==> config.mk <==
export PLATFORM = ihp-sg13g2
export DESIGN_NAME = block_stream_emitter
export DESIGN_NICKNAME = d
export VERILOG_FILES = /design/src/rtl/block_stream_emitter.sv
export SDC_FILE = /design/constraint.sdc
export NUM_CORES = 1
export LEC_CHECK = 0
export BUFFER_PORTS_ARGS = -buffer_cell sg13g2_buf_2
export CAP_MARGIN = 10
export CORE_ASPECT_RATIO = 0.6
export CORE_UTILIZATION = 45
export DETAILED_ROUTE_END_ITERATION = 12
export GPL_ROUTABILITY_DRIVEN = 0
export MAX_ROUTING_LAYER = Metal4
export PLACE_DENSITY = 0.77
export SKIP_LAST_GASP = 1
export SLEW_MARGIN = 20
export SYNTH_ARGS = -nofsm -noshare
export SYNTH_HDL_FRONTEND = slang
export SYNTH_SLANG_ARGS = --single-unit
==> constraint.sdc <==
create_clock -name clk -period 1.25 [get_ports clk]
set_input_delay 0.125 -clock clk [delete_from_list [all_inputs] [get_ports clk]]
set_output_delay 0.125 -clock clk [all_outputs]
set_load 0.02 [all_outputs]
==> src/rtl/block_stream_emitter.sv <==
// block_stream_emitter: expands BEGIN/END/CHAR commands into a byte-per-cycle ASCII stream, tracking nesting depth.
// Optional BLOCK_GUARD_EN suppresses END tokens at depth 0 so the stream never underflows.
module block_stream_emitter #(
   parameter int DEPTH_W = 8
) (
   input  logic               clk,
   input  logic               reset,
   input  logic               cmd_valid,
   output logic               cmd_ready,
   input  logic [1:0]         cmd_op,
   input  logic [7:0]         cmd_char,
   output logic               out_valid,
   output logic [7:0]         out_char,
   output logic [DEPTH_W-1:0] depth,
   output logic               balanced,
   output logic               err
);
   localparam logic [1:0] OP_BEGIN = 2'd1, OP_END = 2'd2, OP_CHAR = 2'd3;
   typedef enum logic [1:0] {IDLE, PRESEP, KEY, POSTSEP} state_t;
   state_t     state, state_n;
   logic [2:0] idx, idx_n;
   logic       is_end, is_end_n;
   logic       valid_n;
   logic [7:0] char_n;
   logic       last_alpha;
   logic       accept, suppress, final_letter;

   function automatic logic [7:0] letter(input logic e, input logic [2:0] i);
      return e ? (i == 3'd0 ? 8'h65 : i == 3'd1 ? 8'h6e : 8'h64)
               : (i == 3'd0 ? 8'h62 : i == 3'd1 ? 8'h65 : i == 3'd2 ? 8'h67 : i == 3'd3 ? 8'h69 : 8'h6e);
   endfunction

   function automatic logic is_alpha(input logic [7:0] c);
      return (c >= 8'h61 && c <= 8'h7a) || (c >= 8'h41 && c <= 8'h5a);
   endfunction

   // CHAR bytes are presented while state stays IDLE, so ready is never dropped for them
   assign cmd_ready = state == IDLE || state == POSTSEP;
   assign accept = cmd_valid && cmd_ready;
`ifdef BLOCK_GUARD_EN
   assign suppress = accept && cmd_op == OP_END && depth == '0;
`else
   assign suppress = 1'b0;
`endif
   assign final_letter = state == KEY && idx == (is_end ? 3'd1 : 3'd3);
   assign balanced = depth == '0 && !err;

   always_comb begin
      state_n  = IDLE;
      idx_n    = idx;
      is_end_n = is_end;
      valid_n  = 1'b0;
      char_n   = 8'h00;
      if (accept) begin
         if (cmd_op == OP_CHAR) begin
            valid_n = 1'b1;
            char_n  = cmd_char;
         end else if ((cmd_op == OP_BEGIN || cmd_op == OP_END) && !suppress) begin
            is_end_n = cmd_op == OP_END;
            idx_n    = 3'd0;
            valid_n  = 1'b1;
            state_n  = last_alpha ? PRESEP : KEY;
            char_n   = last_alpha ? 8'h20 : letter(cmd_op == OP_END, 3'd0);
         end
      end else if (state == PRESEP) begin
         state_n = KEY;
         idx_n   = 3'd0;
         valid_n = 1'b1;
         char_n  = letter(is_end, 3'd0);
      end else if (state == KEY) begin
         valid_n = 1'b1;
         state_n = idx == (is_end ? 3'd2 : 3'd4) ? POSTSEP : KEY;
         idx_n   = state_n == KEY ? idx + 3'd1 : idx;
         char_n  = state_n == KEY ? letter(is_end, idx + 3'd1) : 8'h20;
      end
   end

   always_ff @(posedge clk) begin
      if (reset) begin
         state      <= IDLE;
         idx        <= 3'd0;
         is_end     <= 1'b0;
         out_valid  <= 1'b0;
         out_char   <= 8'h00;
         depth      <= '0;
         err        <= 1'b0;
         last_alpha <= 1'b0;
      end else begin
         state     <= state_n;
         idx       <= idx_n;
         is_end    <= is_end_n;
         out_valid <= valid_n;
         out_char  <= char_n;
         if (valid_n) last_alpha <= is_alpha(char_n);
         if (suppress) err <= 1'b1;
         // depth saturates at both ends; either overflow direction latches err
         if (final_letter) begin
            if (is_end) begin
               if (depth == '0) err <= 1'b1;
               else depth <= depth - 1'b1;
            end else begin
               if (&depth) err <= 1'b1;
               else depth <= depth + 1'b1;
            end
         end
      end
   end
endmodule
Word level (Yosys, flattened, before mapping)
Index checks and enable logic that the tools add are counted.

word-level totals
  word-level logic and storage cells = 96
  output and inout bits = 20
  bits in registers = 25
  input port bits = 13

operators by class
  $add $sub $neg = 3
  bitwise logic cells = 1
  magnitude comparators = 4
  reduce and logical (&&, ||, !) cells = 20
  equal/unequal tests = 17
  multiplexer cells = 43

operators by type and width
  cell                 number
  $mux 8               5
  $mux 7               5
  $mux 3               10
  $mux 4               6
  $ge 8x7->1 const B   2
  $le 8x7->1 const B   2
  $mux 2               7
  $eq 2x2->1 const B   5
  $mux 1               10
  $reduce_and 3->1     3
  $add 8x1->8 const B  1
  $logic_not 8->1      1
  $reduce_and 8->1     1
  $sub 8x1->8 const B  1
  $eq 3x2->1 const B   2
  $ne 2x2->1 const B   3
  $reduce_bool 3->1    2
  $logic_and 1x1->1    5
  $eq 2x1->1 const B   2
  $ne 2x1->1 const B   2
  $reduce_and 4->1     1
  $add 3x1->3 const B  1
  $eq 3x1->1 const B   1
  $eq 3x2->1           1
  other kinds (7)      9

Depth between registers and ports, before layout
Gate-level depths: netlist (run 1).

  word-level depth = 14
  mapped depth = 8

Least setup slack after synthesis (run 1)
No wires, ideal clock.

  kind = reg2reg
  start point = register state[0]
  end point = register last_alpha
  setup time = 125 ps
  arrival = 1307 ps
  data required time = 1125 ps
  period minus slack after synthesis = 1432 ps
  path slack = -182 ps
  cell stages (with the launch flop) = 9
  cell sequence = dfrbpq_1 buf_8 xnor2_1 and4_1 buf_4 a22oi_1 a21o_1 a221oi_1 nor4_1

between the ends
  cells in the longest elaborated chain, start to end = 7

ends and longest elaborated chain
  element                                        line  text
  start, declared                                20    state_t state, state_n;
  start signal, assigned                         89    state <= state_n;
  $eq 2x2->1 or $logic_not 2->1 (tied branches)  38    assign cmd_ready = state == IDLE || state == POSTSEP;
  $logic_or 1x1->1 (*)                           38
  named net cmd_ready                            9     output logic cmd_ready,
  $logic_and 1x1->1 (*)                          39    assign accept = cmd_valid && cmd_ready;
  $mux 8                                         54    if (accept) begin
  $ge 8x7->1 or $le 8x7->1 (tied branches)       34    return (c >= 8'h61 && c <= 8'h7a) || (c >= 8'h41 && c <= 8'h5a);
  $logic_and 1x1->1                              34
  $logic_or 1x1->1                               34
  end signal, assigned                           94    if (valid_n) last_alpha <= is_alpha(char_n);
  end, declared                                  25    logic last_alpha;

Mark *: on every way through the listed nets, which the timed path passes. The rest lies on a longest branch.
A chain may end at the register's enable or synchronous reset.

Worst setup path in the final report (run 1)
  start point = register state[1]
  end point = register last_alpha

between the ends
  cells in the longest elaborated chain, start to end = 7

ends and longest elaborated chain
  element                                      line    text
  $eq 2x2->1 (tied with other cells)           70      end else if (state == KEY) begin
  $mux 7 or $logic_or 1x1->1 (tied branches)   70, 38
  $mux 7 or $logic_and 1x1->1 (tied branches)  65, 39
  $mux 8                                       54
  $ge 8x7->1 or $le 8x7->1 (tied branches)     34
  $logic_and 1x1->1                            34
  $logic_or 1x1->1                             34

Parallel ways exist; a longest one is shown, timed or not.

==> key figures, run 1 <==
Timing
  – Slew margin rel.: 91.3%
  – Setup-failing EPs final: 0
  – Final period utilization: a little over nine tenths
  – Max-fanout violation count: 0
  – Max Clk Rate: between 800 and 900 MHz
  – Slew @ Worst Pin: 0.218 ns
  – Clock skew: between 0.007 and 0.008 ns
  – Minimum clock period: 1.23 ns
  – RSZ-0062 raised after global routing: yes
  – Final Slew Violations: 0
  – Final Hold Viols: 0

Power
  – Pint: between 0.001 and 0.0015 W
  – Peak VDD IR: 4.32 mV
  – Clk pwr share: 19.7%
  – Psw: 0.000348 W
  – Net Sw Frac: 20.1%
  – Cell area power density: 472 nW/µm²
  – Combinational share of power: 14.8%
  – Seq pwr share: about two thirds
  – Leak Pwr: 177 nW

Finish
  – FF/Latch Area: about 1200 µm²
  – FILL cells: approximately 350
  – Multi-input gate area: 1500 µm²
  – Most common cell after layout, fill and taps aside: buf_1
  – Antenna cells: 0
  – Nets: 304
  – Layout Utilization: between 50% and 60%
  – Most frequent cells in the layout: 43 x buf_1, 34 x buf_2, 25 x tiehi
  – Syn-to-layout area delta: 27.2%
  – Share of cells above drive strength 1: about 18%
  – Non-filler cells, final: 292

Floorplanning
  – Tapcells: 0
  – Num ports: 33
  – Core area: 6240 µm²
  – Die ar.: roughly 13000 µm²
  – Die width: 138 µm
  – Initial core utilization: about 46%
  – DIE HEIGHT: 97.1 µm
  – Row count: 16

CTS
  – CTS tree: built
  – Clk Latency, worst-skew pair: 0.20 ns
  – CTS Sinks: 25
  – TritonCTS Buffers: 5
  – # H-tree levels: 2
  – CTS Buffer Depth: 2
  – Root buf cell: buf_4
  – Clk pin slew, worst setup/hold paths: 0.05 ns

Worst hold path
  – Min-delay worst type: input pin to flip-flop

Setup path
  – CP endpoint kind: flip-flop
  – Setup CP Type: flip-flop to flip-flop
  – Worst endpoint required time: around 1.3 ns
  – Crit path max fanout: 4
  – Startpoint Class: flip-flop
  – CP arrival: between 1 and 1.5 ns

Routing
  – Metal4 wire length: roughly 230 µm
  – Routed vias: 1628
  – Top routing layer in use: Metal4
  – WL Metal2: just over 3000 µm
  – WL final: between 6000 and 7000 µm
  – DR iter-0 viols: 187
  – Residual DRC: 0
  – DR pass1 iterations: 4
  – WL Metal3: 2770 µm
  – Routed len/inst: 20.8 µm
  – DRT antenna net count: 0
  – Vias per cell: around 5.6

Synthesis
  – Number of synthesized register bits: 25
  – Syn. warnings: 1
  – Count of different cell masters after synthesis: 28
  – Syn Area/Cell: 14.8 µm²
  – Cells after Synth: 195
  – Post-synth top flop: dfrbpq_1
  – Sequential share of the synthesized area: 42.4%
  – Mapped Area: approximately 2900 µm²

Run status
  – Status: finished, final reports clean

Global route
  – Vias in the first global route: 1610
  – Largest net degree at the start of global routing: 9
  – Initial antenna violation count: 0
  – First-pass GRT wire length: between 9000 and 10000 µm
  – Total Routing Usage GR: ~8.8%
  – Overflow after GRT: 0

Placement
  – Placed Cells: 267
  – IO buf count: 32
  – Dpl hpwl: 4660 µm

Job
  – Max cap viols: 0
[power by group through the flow]
stage / registers, W / logic [W] / clock network, W
2_1_floorplan: 0.00116 / 0.000144 / 0
3_3_place_gp: 0.00115 / 0.000216 / 0
3_5_place_dp: 0.00115 / 0.000220 / 0
4_1_cts: 0.00113 / 0.000226 / 0.000359
5_1_grt: 0.00114 / 0.000285 / 0.000390
6_report: 0.00114 / 0.000257 / 0.000342
[timing repair]
item                       in CTS  in global routing
resized for setup               0                 16
pin swaps                       1                  9
setup buffers                   4                 13
cloned                          0                  0
hold buffers                    0                  0
setup endpoints to repair       1                 13
[metal layers]
metal / up-vias / GRT usage, %
Metal5: - / -
Metal2: 715 / 15.7
Metal4: 0 / 0
Metal3: 48 / 10.1
Metal1: 865 / -
[cell usage after synthesis (2+ instances only)]
cell type / number / area share [%]
buf_8: 2 / 1.6
nand3_1: 3 / 0.94
xor2_1: 10 / 5.0
buf_1: 8 / 2.0
xnor2_1: 2 / 1.0
nand2b_1: 4 / 1.3
a21o_1: 5 / 2.2
dfrbpq_1: 25 / 42
a22oi_1: 6 / 2.3
and3_1: 6 / 2.6
a221oi_1: 5 / 2.5
nor2b_1: 12 / 3.8
nor2_1: 21 / 5.3
and4_1: 3 / 1.5
nand4_1: 6 / 2.3
nor4_1: 2 / 0.75
or2_1: 2 / 0.63
buf_4: 3 / 1.5
nor3_1: 5 / 1.6
and2_1: 8 / 2.5
nand2_1: 17 / 4.3
inv_1: 6 / 1.1
o21ai_1: 14 / 4.4
a21oi_1: 16 / 5.0
[registers in the layout, indices dropped and copies added (netlist names)]
| signal | cells |
|---|---|
| state | 2 |
| idx | 3 |
| depth | 8 |
| out_char | 8 |
| last_alpha | 1 |
| out_valid | 1 |
| is_end | 1 |
| err | 1 |
[final timing paths]
path / start / endpoint / slack [ns] / depth (start not counted)
hold reg to reg: err / err / 0.32 / 2
setup / recovery: state[1] / last_alpha / 0.02 / 7
hold / removal: cmd_char[7] / out_char[7] / 0.07 / 2
setup reg to reg: state[1] / last_alpha / 0.02 / 7
[per-stage QoR]
stage          setup slack, ns  TNS, ns  hold slack [ns]  instance area, µm²  total power, W
2_1_floorplan           -0.153   -0.153            0.212                3070         0.00130
3_3_place_gp            0.0450        0            0.282                3420         0.00136
3_5_place_dp           0.00403        0            0.281                3420         0.00137
4_1_cts                0.00230        0           0.0643                3540         0.00172
5_1_grt                -0.0813   -0.250           0.0568                3680         0.00181
6_report                0.0197        0           0.0706                3680         0.00173
[cell families after synthesis]
kind of cell    Yosys count  synth area share (%)
xor+xnor                 12                  6.03
flops                    25                  42.4
compound gates           46                  16.4
other cells               1                 0.251
buf+inv                  19                  6.28
simple gates             92                  28.7
[worst max-delay path: stages, from the launching register on]
cell and delay [ns]:
dfrbpq_2 0.22, buf_1 0.13, nand2b_2 0.11, nor4_1 0.19, a221oi_1 0.10, buf_1 0.11
and4_1 0.09, nor4_1 0.14
[cell type report]
cell class                      instances  share of cell area, %
Clock inverter                          3                  0.444
Timing Repair Buffer                   78                   17.3
Multi-Input combinational cell        150                   40.9
Inverter                                6                  0.888
Tie cell                               25                   4.94
Clock buffer                            5                   1.97
Sequential cell                        25                   33.6
Note: power is estimated with default switching activity, not from simulation.
==> run 2, diff against run 1 <==
Settings changed: PLACE_DENSITY 0.77 to 0.74.
Clock period 1.25 ns to 1.2 ns, I/O delays scaled along.
==> run 2 against run 1 <==
Net effect: total power increased by 3.3%; highest routed layer unchanged; critical path type unchanged; sequential share of layout area decreased by 0.64 points; final area increased by 1.6%; critical endpoint is now depth[7]; routed wire length decreased by 3.8%; largest cell class unchanged; sequential power increased by 4%; core utilization increased by 0.96 points; the run now ends with setup timing unresolved.
==> key figures, run 2 (synthesis results as in run 1) <==
Run status
  – Status: complete, but fails checks
  – Failing checks: setup timing

Placement
  – IO buf count: 32
  – Dpl hpwl: about 4500 µm
  – Placed Cells: 275

Setup path
  – Crit path max fanout: 8
  – R2R setup slack: -0.03 ns
  – Worst Setup SP: is_end
  – Worst endpoint required time: ~1.3 ns
  – CP endpoint kind: flip-flop
  – Worst reg2reg startpoint: is_end
  – CP arrival: between 1 and 1.5 ns
  – Startpoint Class: flip-flop
  – Setup CP Type: flip-flop to flip-flop

Timing
  – Slew @ Worst Pin: 0.210 ns
  – Setup-failing EPs final: 6
  – PnR worst setup slack: -0.0278 ns
  – Max Clk Rate: 814 MHz
  – Final Hold Viols: 0
  – Final Slew Violations: 0
  – RSZ-0062 raised after global routing: yes
  – Max-fanout violation count: 0
  – Slew margin rel.: 91.6%
  – Clock skew: 0.00389 ns
  – Final period utilization: 102%
  – Total negative slack: -0.0739 ns
  – Minimum clock period: between 1 and 1.5 ns

Routing
  – DR pass1 iterations: 4
  – DR iter-0 viols: 113
  – WL Metal3: 2720 µm
  – Vias per cell: 5.44
  – Routed len/inst: 19.8 µm
  – WL final: 5840 µm
  – Routed vias: 1604
  – Residual DRC: 0
  – DRT antenna net count: 0
  – Metal4 wire length: 145 µm
  – WL Metal2: a little under 3000 µm

Finish
  – Regs by FF count: depth x8, out_char x8, idx x3
  – Multi-input gate area: 1500 µm²
  – FF/Latch Area: 1230 µm²
  – Nets: 307
  – Antenna cells: 0
  – FILL cells: 358
  – Syn-to-layout area delta: 29.3%
  – Share of cells above drive strength 1: 18.3%
  – Non-filler cells, final: 295
  – Most common cell after layout, fill and taps aside: buf_1
  – Most frequent cells in the layout: 42 x buf_1, 35 x buf_2, 25 x tiehi

Power
  – Power Total: between 0.0015 and 0.002 W
  – Leak Pwr: 172 nW
  – Peak VDD IR: roughly 14 mV
  – Cell area power density: 479 nW/µm²

Floorplanning
  – Die width: 138 µm
  – Initial core utilization: 46.3%
  – DIE HEIGHT: about 97 µm
  – Num ports: 33
  – Row count: 16
  – Die ar.: 13400 µm²
  – Tapcells: 0
  – Core area: 6240 µm²

Job
  – Max cap viols: 0

CTS
  – CTS Sinks: 25
  – Post-CTS Hold Buffers: 0
  – TritonCTS Buffers: 5
  – CTS Buffer Depth: 2
  – Root buf cell: buf_4
  – CTS tree: built
  – Clk Latency, worst-skew pair: 0.19 ns
  – # H-tree levels: 2
  – Clk pin slew, worst setup/hold paths: approximately 0.05 ns

Global route
  – Largest net degree at the start of global routing: 9
  – First-pass GRT wire length: 9530 µm
  – Overflow after GRT: 0
  – Initial antenna violation count: 0
  – Total Routing Usage GR: 8.56%
  – Vias in the first global route: 1655

Worst hold path
  – Min-delay worst type: input pin to flip-flop
  – Hold_sp: cmd_char[7]
[run 2: timing repair]
item / 4_1_cts / 5_1_grt
setup endpoints to repair: 4 / 12
gates cloned: 0 / 0
setup buffers: 5 / 8
resized for setup: 6 / 11
pin swaps: 2 / 9
[run 2: layout make-up]
type                            instances  area share (%)
Inverter                                6           0.874
Multi-Input combinational cell        150            40.2
Clock inverter                          3           0.437
Tie cell                               25            4.86
Timing Repair Buffer                   81            18.7
Sequential cell                        25            33.0
Clock buffer                            5            1.94
[run 2: worst paths after layout]
path,to,cells after the start
max,depth[7],8
min reg2reg,err,2
min,out_char[7],2
max reg2reg,depth[7],8
[run 2: metal layers]
layer	up-vias	part of all wire (%)	GRT usage, %
Metal1	867	-	-
Metal2	714	51	14.9
Metal3	23	47	10.1
Metal4	0	2.5	0
Metal5	-	0	-
[run 2: metrics by stage]
step                hold WS, ns  instance area (µm²)  utilization [%]  setup WS (ns)
CTS                      0.0729                 3630             58.1        0.00771
floorplan                 0.207                 3070                -         -0.203
detailed placement        0.281                 3480             55.7        -0.0208
finish                   0.0811                 3740             59.9        -0.0278
global placement          0.277                 3480             55.7        -0.0446
global route             0.0624                 3740             59.9        -0.0823
[run 2: power breakdown]
group,switching (W),internal (W)
clock network,0.000183,0.000162
registers,0.0000141,0.00117
logic,0.000150,0.000113
total,0.000348,0.00144
[run 2: critical path, stage by stage (launching register included)]
cell      delay [ns]
dfrbpq_2        0.21
buf_1           0.08
xor2_1          0.10
nand4_1         0.16
a221oi_1        0.15
buf_4           0.16
o21ai_1         0.08
xor2_1          0.11
nor2_1          0.05
==> run 3, diff against run 2 <==
Settings changed: CORE_ASPECT_RATIO 0.6 to unset, CORE_UTILIZATION 45 to 52, PLACE_DENSITY 0.74 to 0.83.
==> run 3 against run 2 <==
Net effect: the run now ends clean; critical endpoint is now last_alpha; non-clock buffer count is 1 higher; via count is 1.7% higher; worst hold slack better by 0.0030 ns; sequential power hardly changed; core utilization is 10 points higher; critical path type unchanged; first-iteration DRC count is 18% higher.
==> key figures, run 3 (synthesis results as in run 1) <==
Power
  – Net Sw Frac: 19.8%
  – Combinational share of power: 14.0%
  – Psw: 0.000355 W
  – Peak VDD IR: 4.22 mV
  – Clk pwr share: 19.9%
  – Pint: roughly 0.0014 W
  – Leak Pwr: 117 nW
  – Seq pwr share: 66.0%
  – Cell area power density: 483 nW/µm²

Routing
  – Routed len/inst: 20.0 µm
  – WL Metal3: 2270 µm
  – Residual DRC: 0
  – WL Metal2: about 3400 µm
  – Vias per cell: 5.51
  – DR iter-0 viols: 133
  – DRT antenna net count: 0
  – WL final: approximately 5900 µm
  – Routed vias: ~1600
  – Metal4 wire length: 280 µm
  – DR pass1 iterations: 4

Timing
  – Clock skew: between 0.005 and 0.006 ns
  – RSZ-0062 raised after global routing: yes
  – Max-fanout violation count: 0
  – Total negative slack: 0 ns
  – Slew @ Worst Pin: 0.205 ns
  – Max Clk Rate: 864 MHz
  – Slew margin rel.: 91.8%
  – Final Hold Viols: 0
  – Minimum clock period: 1.16 ns
  – Setup-failing EPs final: 0
  – Final Slew Violations: 0
  – Final period utilization: between 90% and 100%

Placement
  – Dpl hpwl: between 4000 and 5000 µm
  – IO buf count: 32

Setup path
  – Worst reg2reg startpoint: state[0]
  – Setup CP Type: flip-flop to flip-flop
  – Worst endpoint required time: 1.26 ns
  – CP endpoint kind: flip-flop
  – Startpoint Class: flip-flop
  – CP arrival: 1.22 ns
  – R2R setup slack: roughly 0.043 ns
  – Crit path max fanout: 5
  – Worst Setup SP: state[0]

Job
  – Max cap viols: 0

Floorplanning
  – DIE HEIGHT: 110 µm
  – Initial core utilization: 54.4%
  – Die width: 110 µm
  – Die ar.: around 12000 µm²
  – Num ports: 33
  – Core area: 5310 µm²
  – Row count: 19
  – Tapcells: 0

CTS
  – CTS Sinks: 25
  – Clk pin slew, worst setup/hold paths: 0.05 ns
  – Clk Latency, worst-skew pair: approximately 0.2 ns
  – CTS tree: built
  – TritonCTS Buffers: 5
  – CTS Buffer Depth: 2
  – Root buf cell: buf_4
  – # H-tree levels: 2
  – Post-CTS Hold Buffers: 0

Finish
  – Layout Utilization: 70.0%
  – Antenna cells: 0
  – Syn-to-layout area delta: 28.6%
  – Nets: 308
  – Share of cells above drive strength 1: 19.6%
  – Most common cell after layout, fill and taps aside: buf_1
  – Most frequent cells in the layout: 43 x buf_1, 38 x buf_2, 25 x tiehi
  – Regs by FF count: depth x8, out_char x8, idx x3

Global route
  – Total Routing Usage GR: 9.78%
  – Initial antenna violation count: 0
  – Largest net degree at the start of global routing: 9
  – First-pass GRT wire length: 9510 µm
  – Vias in the first global route: 1563
  – Overflow after GRT: 0

Worst hold path
  – Min-delay worst type: input pin to flip-flop
  – Hold_sp: cmd_char[4]

Run status
  – Status: finished, final reports clean
## run 3: final cells by class
type,count,area [µm²]
clock buffer,5,72.6
clock inverter,3,16.3
fill,275,1590
inverter,6,32.7
multi-input combinational,150,1510
sequential,25,1240
tie,25,181
timing repair buffer,82,671
## run 3: timing repair
item	CTS	global route
resized for setup	2	18
pin swaps	3	11
endpoints found under the hold margin	0	0
endpoints found under the setup margin	1	15
setup buffers	4	10
## run 3: power by group through the flow
stage | Sequential, W | Combinational, W | Clock [W]
after CTS | 0.00118 | 0.000238 | 0.000363
final | 0.00118 | 0.000252 | 0.000357
after global placement | 0.00120 | 0.000227 | 0
after detailed placement | 0.00120 | 0.000231 | 0
after global routing | 0.00118 | 0.000280 | 0.000397
after floorplan | 0.00120 | 0.000150 | 0
## run 3: final timing paths
kind,cells past startpoint,endpoint
worst max register to register,6,last_alpha
worst min-delay path,2,out_char[4]
worst max-delay path,6,last_alpha
worst min register to register,2,err
## run 3: routing by layer
metal | GRT usage [%] | share of wire (%) | vias up
Metal4 | 0.120 | 4.7 | 0
Metal5 | - | 0 | -
Metal3 | 9.66 | 38 | 59
Metal1 | - | - | 875
Metal2 | 19.6 | 57 | 697
## run 3: worst max-delay path, stage by stage, from the launching register on
cell and delay (ns):
dfrbpq_2 0.21, xnor2_1 0.16, and4_1 0.22, buf_2 0.11, a221oi_1 0.08, and4_1 0.11, nor4_1 0.13
## run 3: stage by stage
| step | total power (W) | setup WS (ns) | hold slack [ns] | cell area [µm²] | cells |
|---|---|---|---|---|---|
| 6_report | 0.00179 | 0.0428 | 0.0840 | 3720 | 296 |
| 5_1_grt | 0.00186 | -0.0698 | 0.0693 | 3720 | 296 |
| 4_1_cts | 0.00178 | 0.00225 | 0.0776 | 3590 | 286 |
| 3_5_place_dp | 0.00143 | -0.0108 | 0.288 | 3470 | 274 |
| 3_3_place_gp | 0.00142 | 0.0108 | 0.284 | 3470 | 274 |
| 2_1_floorplan | 0.00135 | -0.203 | 0.207 | 3070 | 219 |
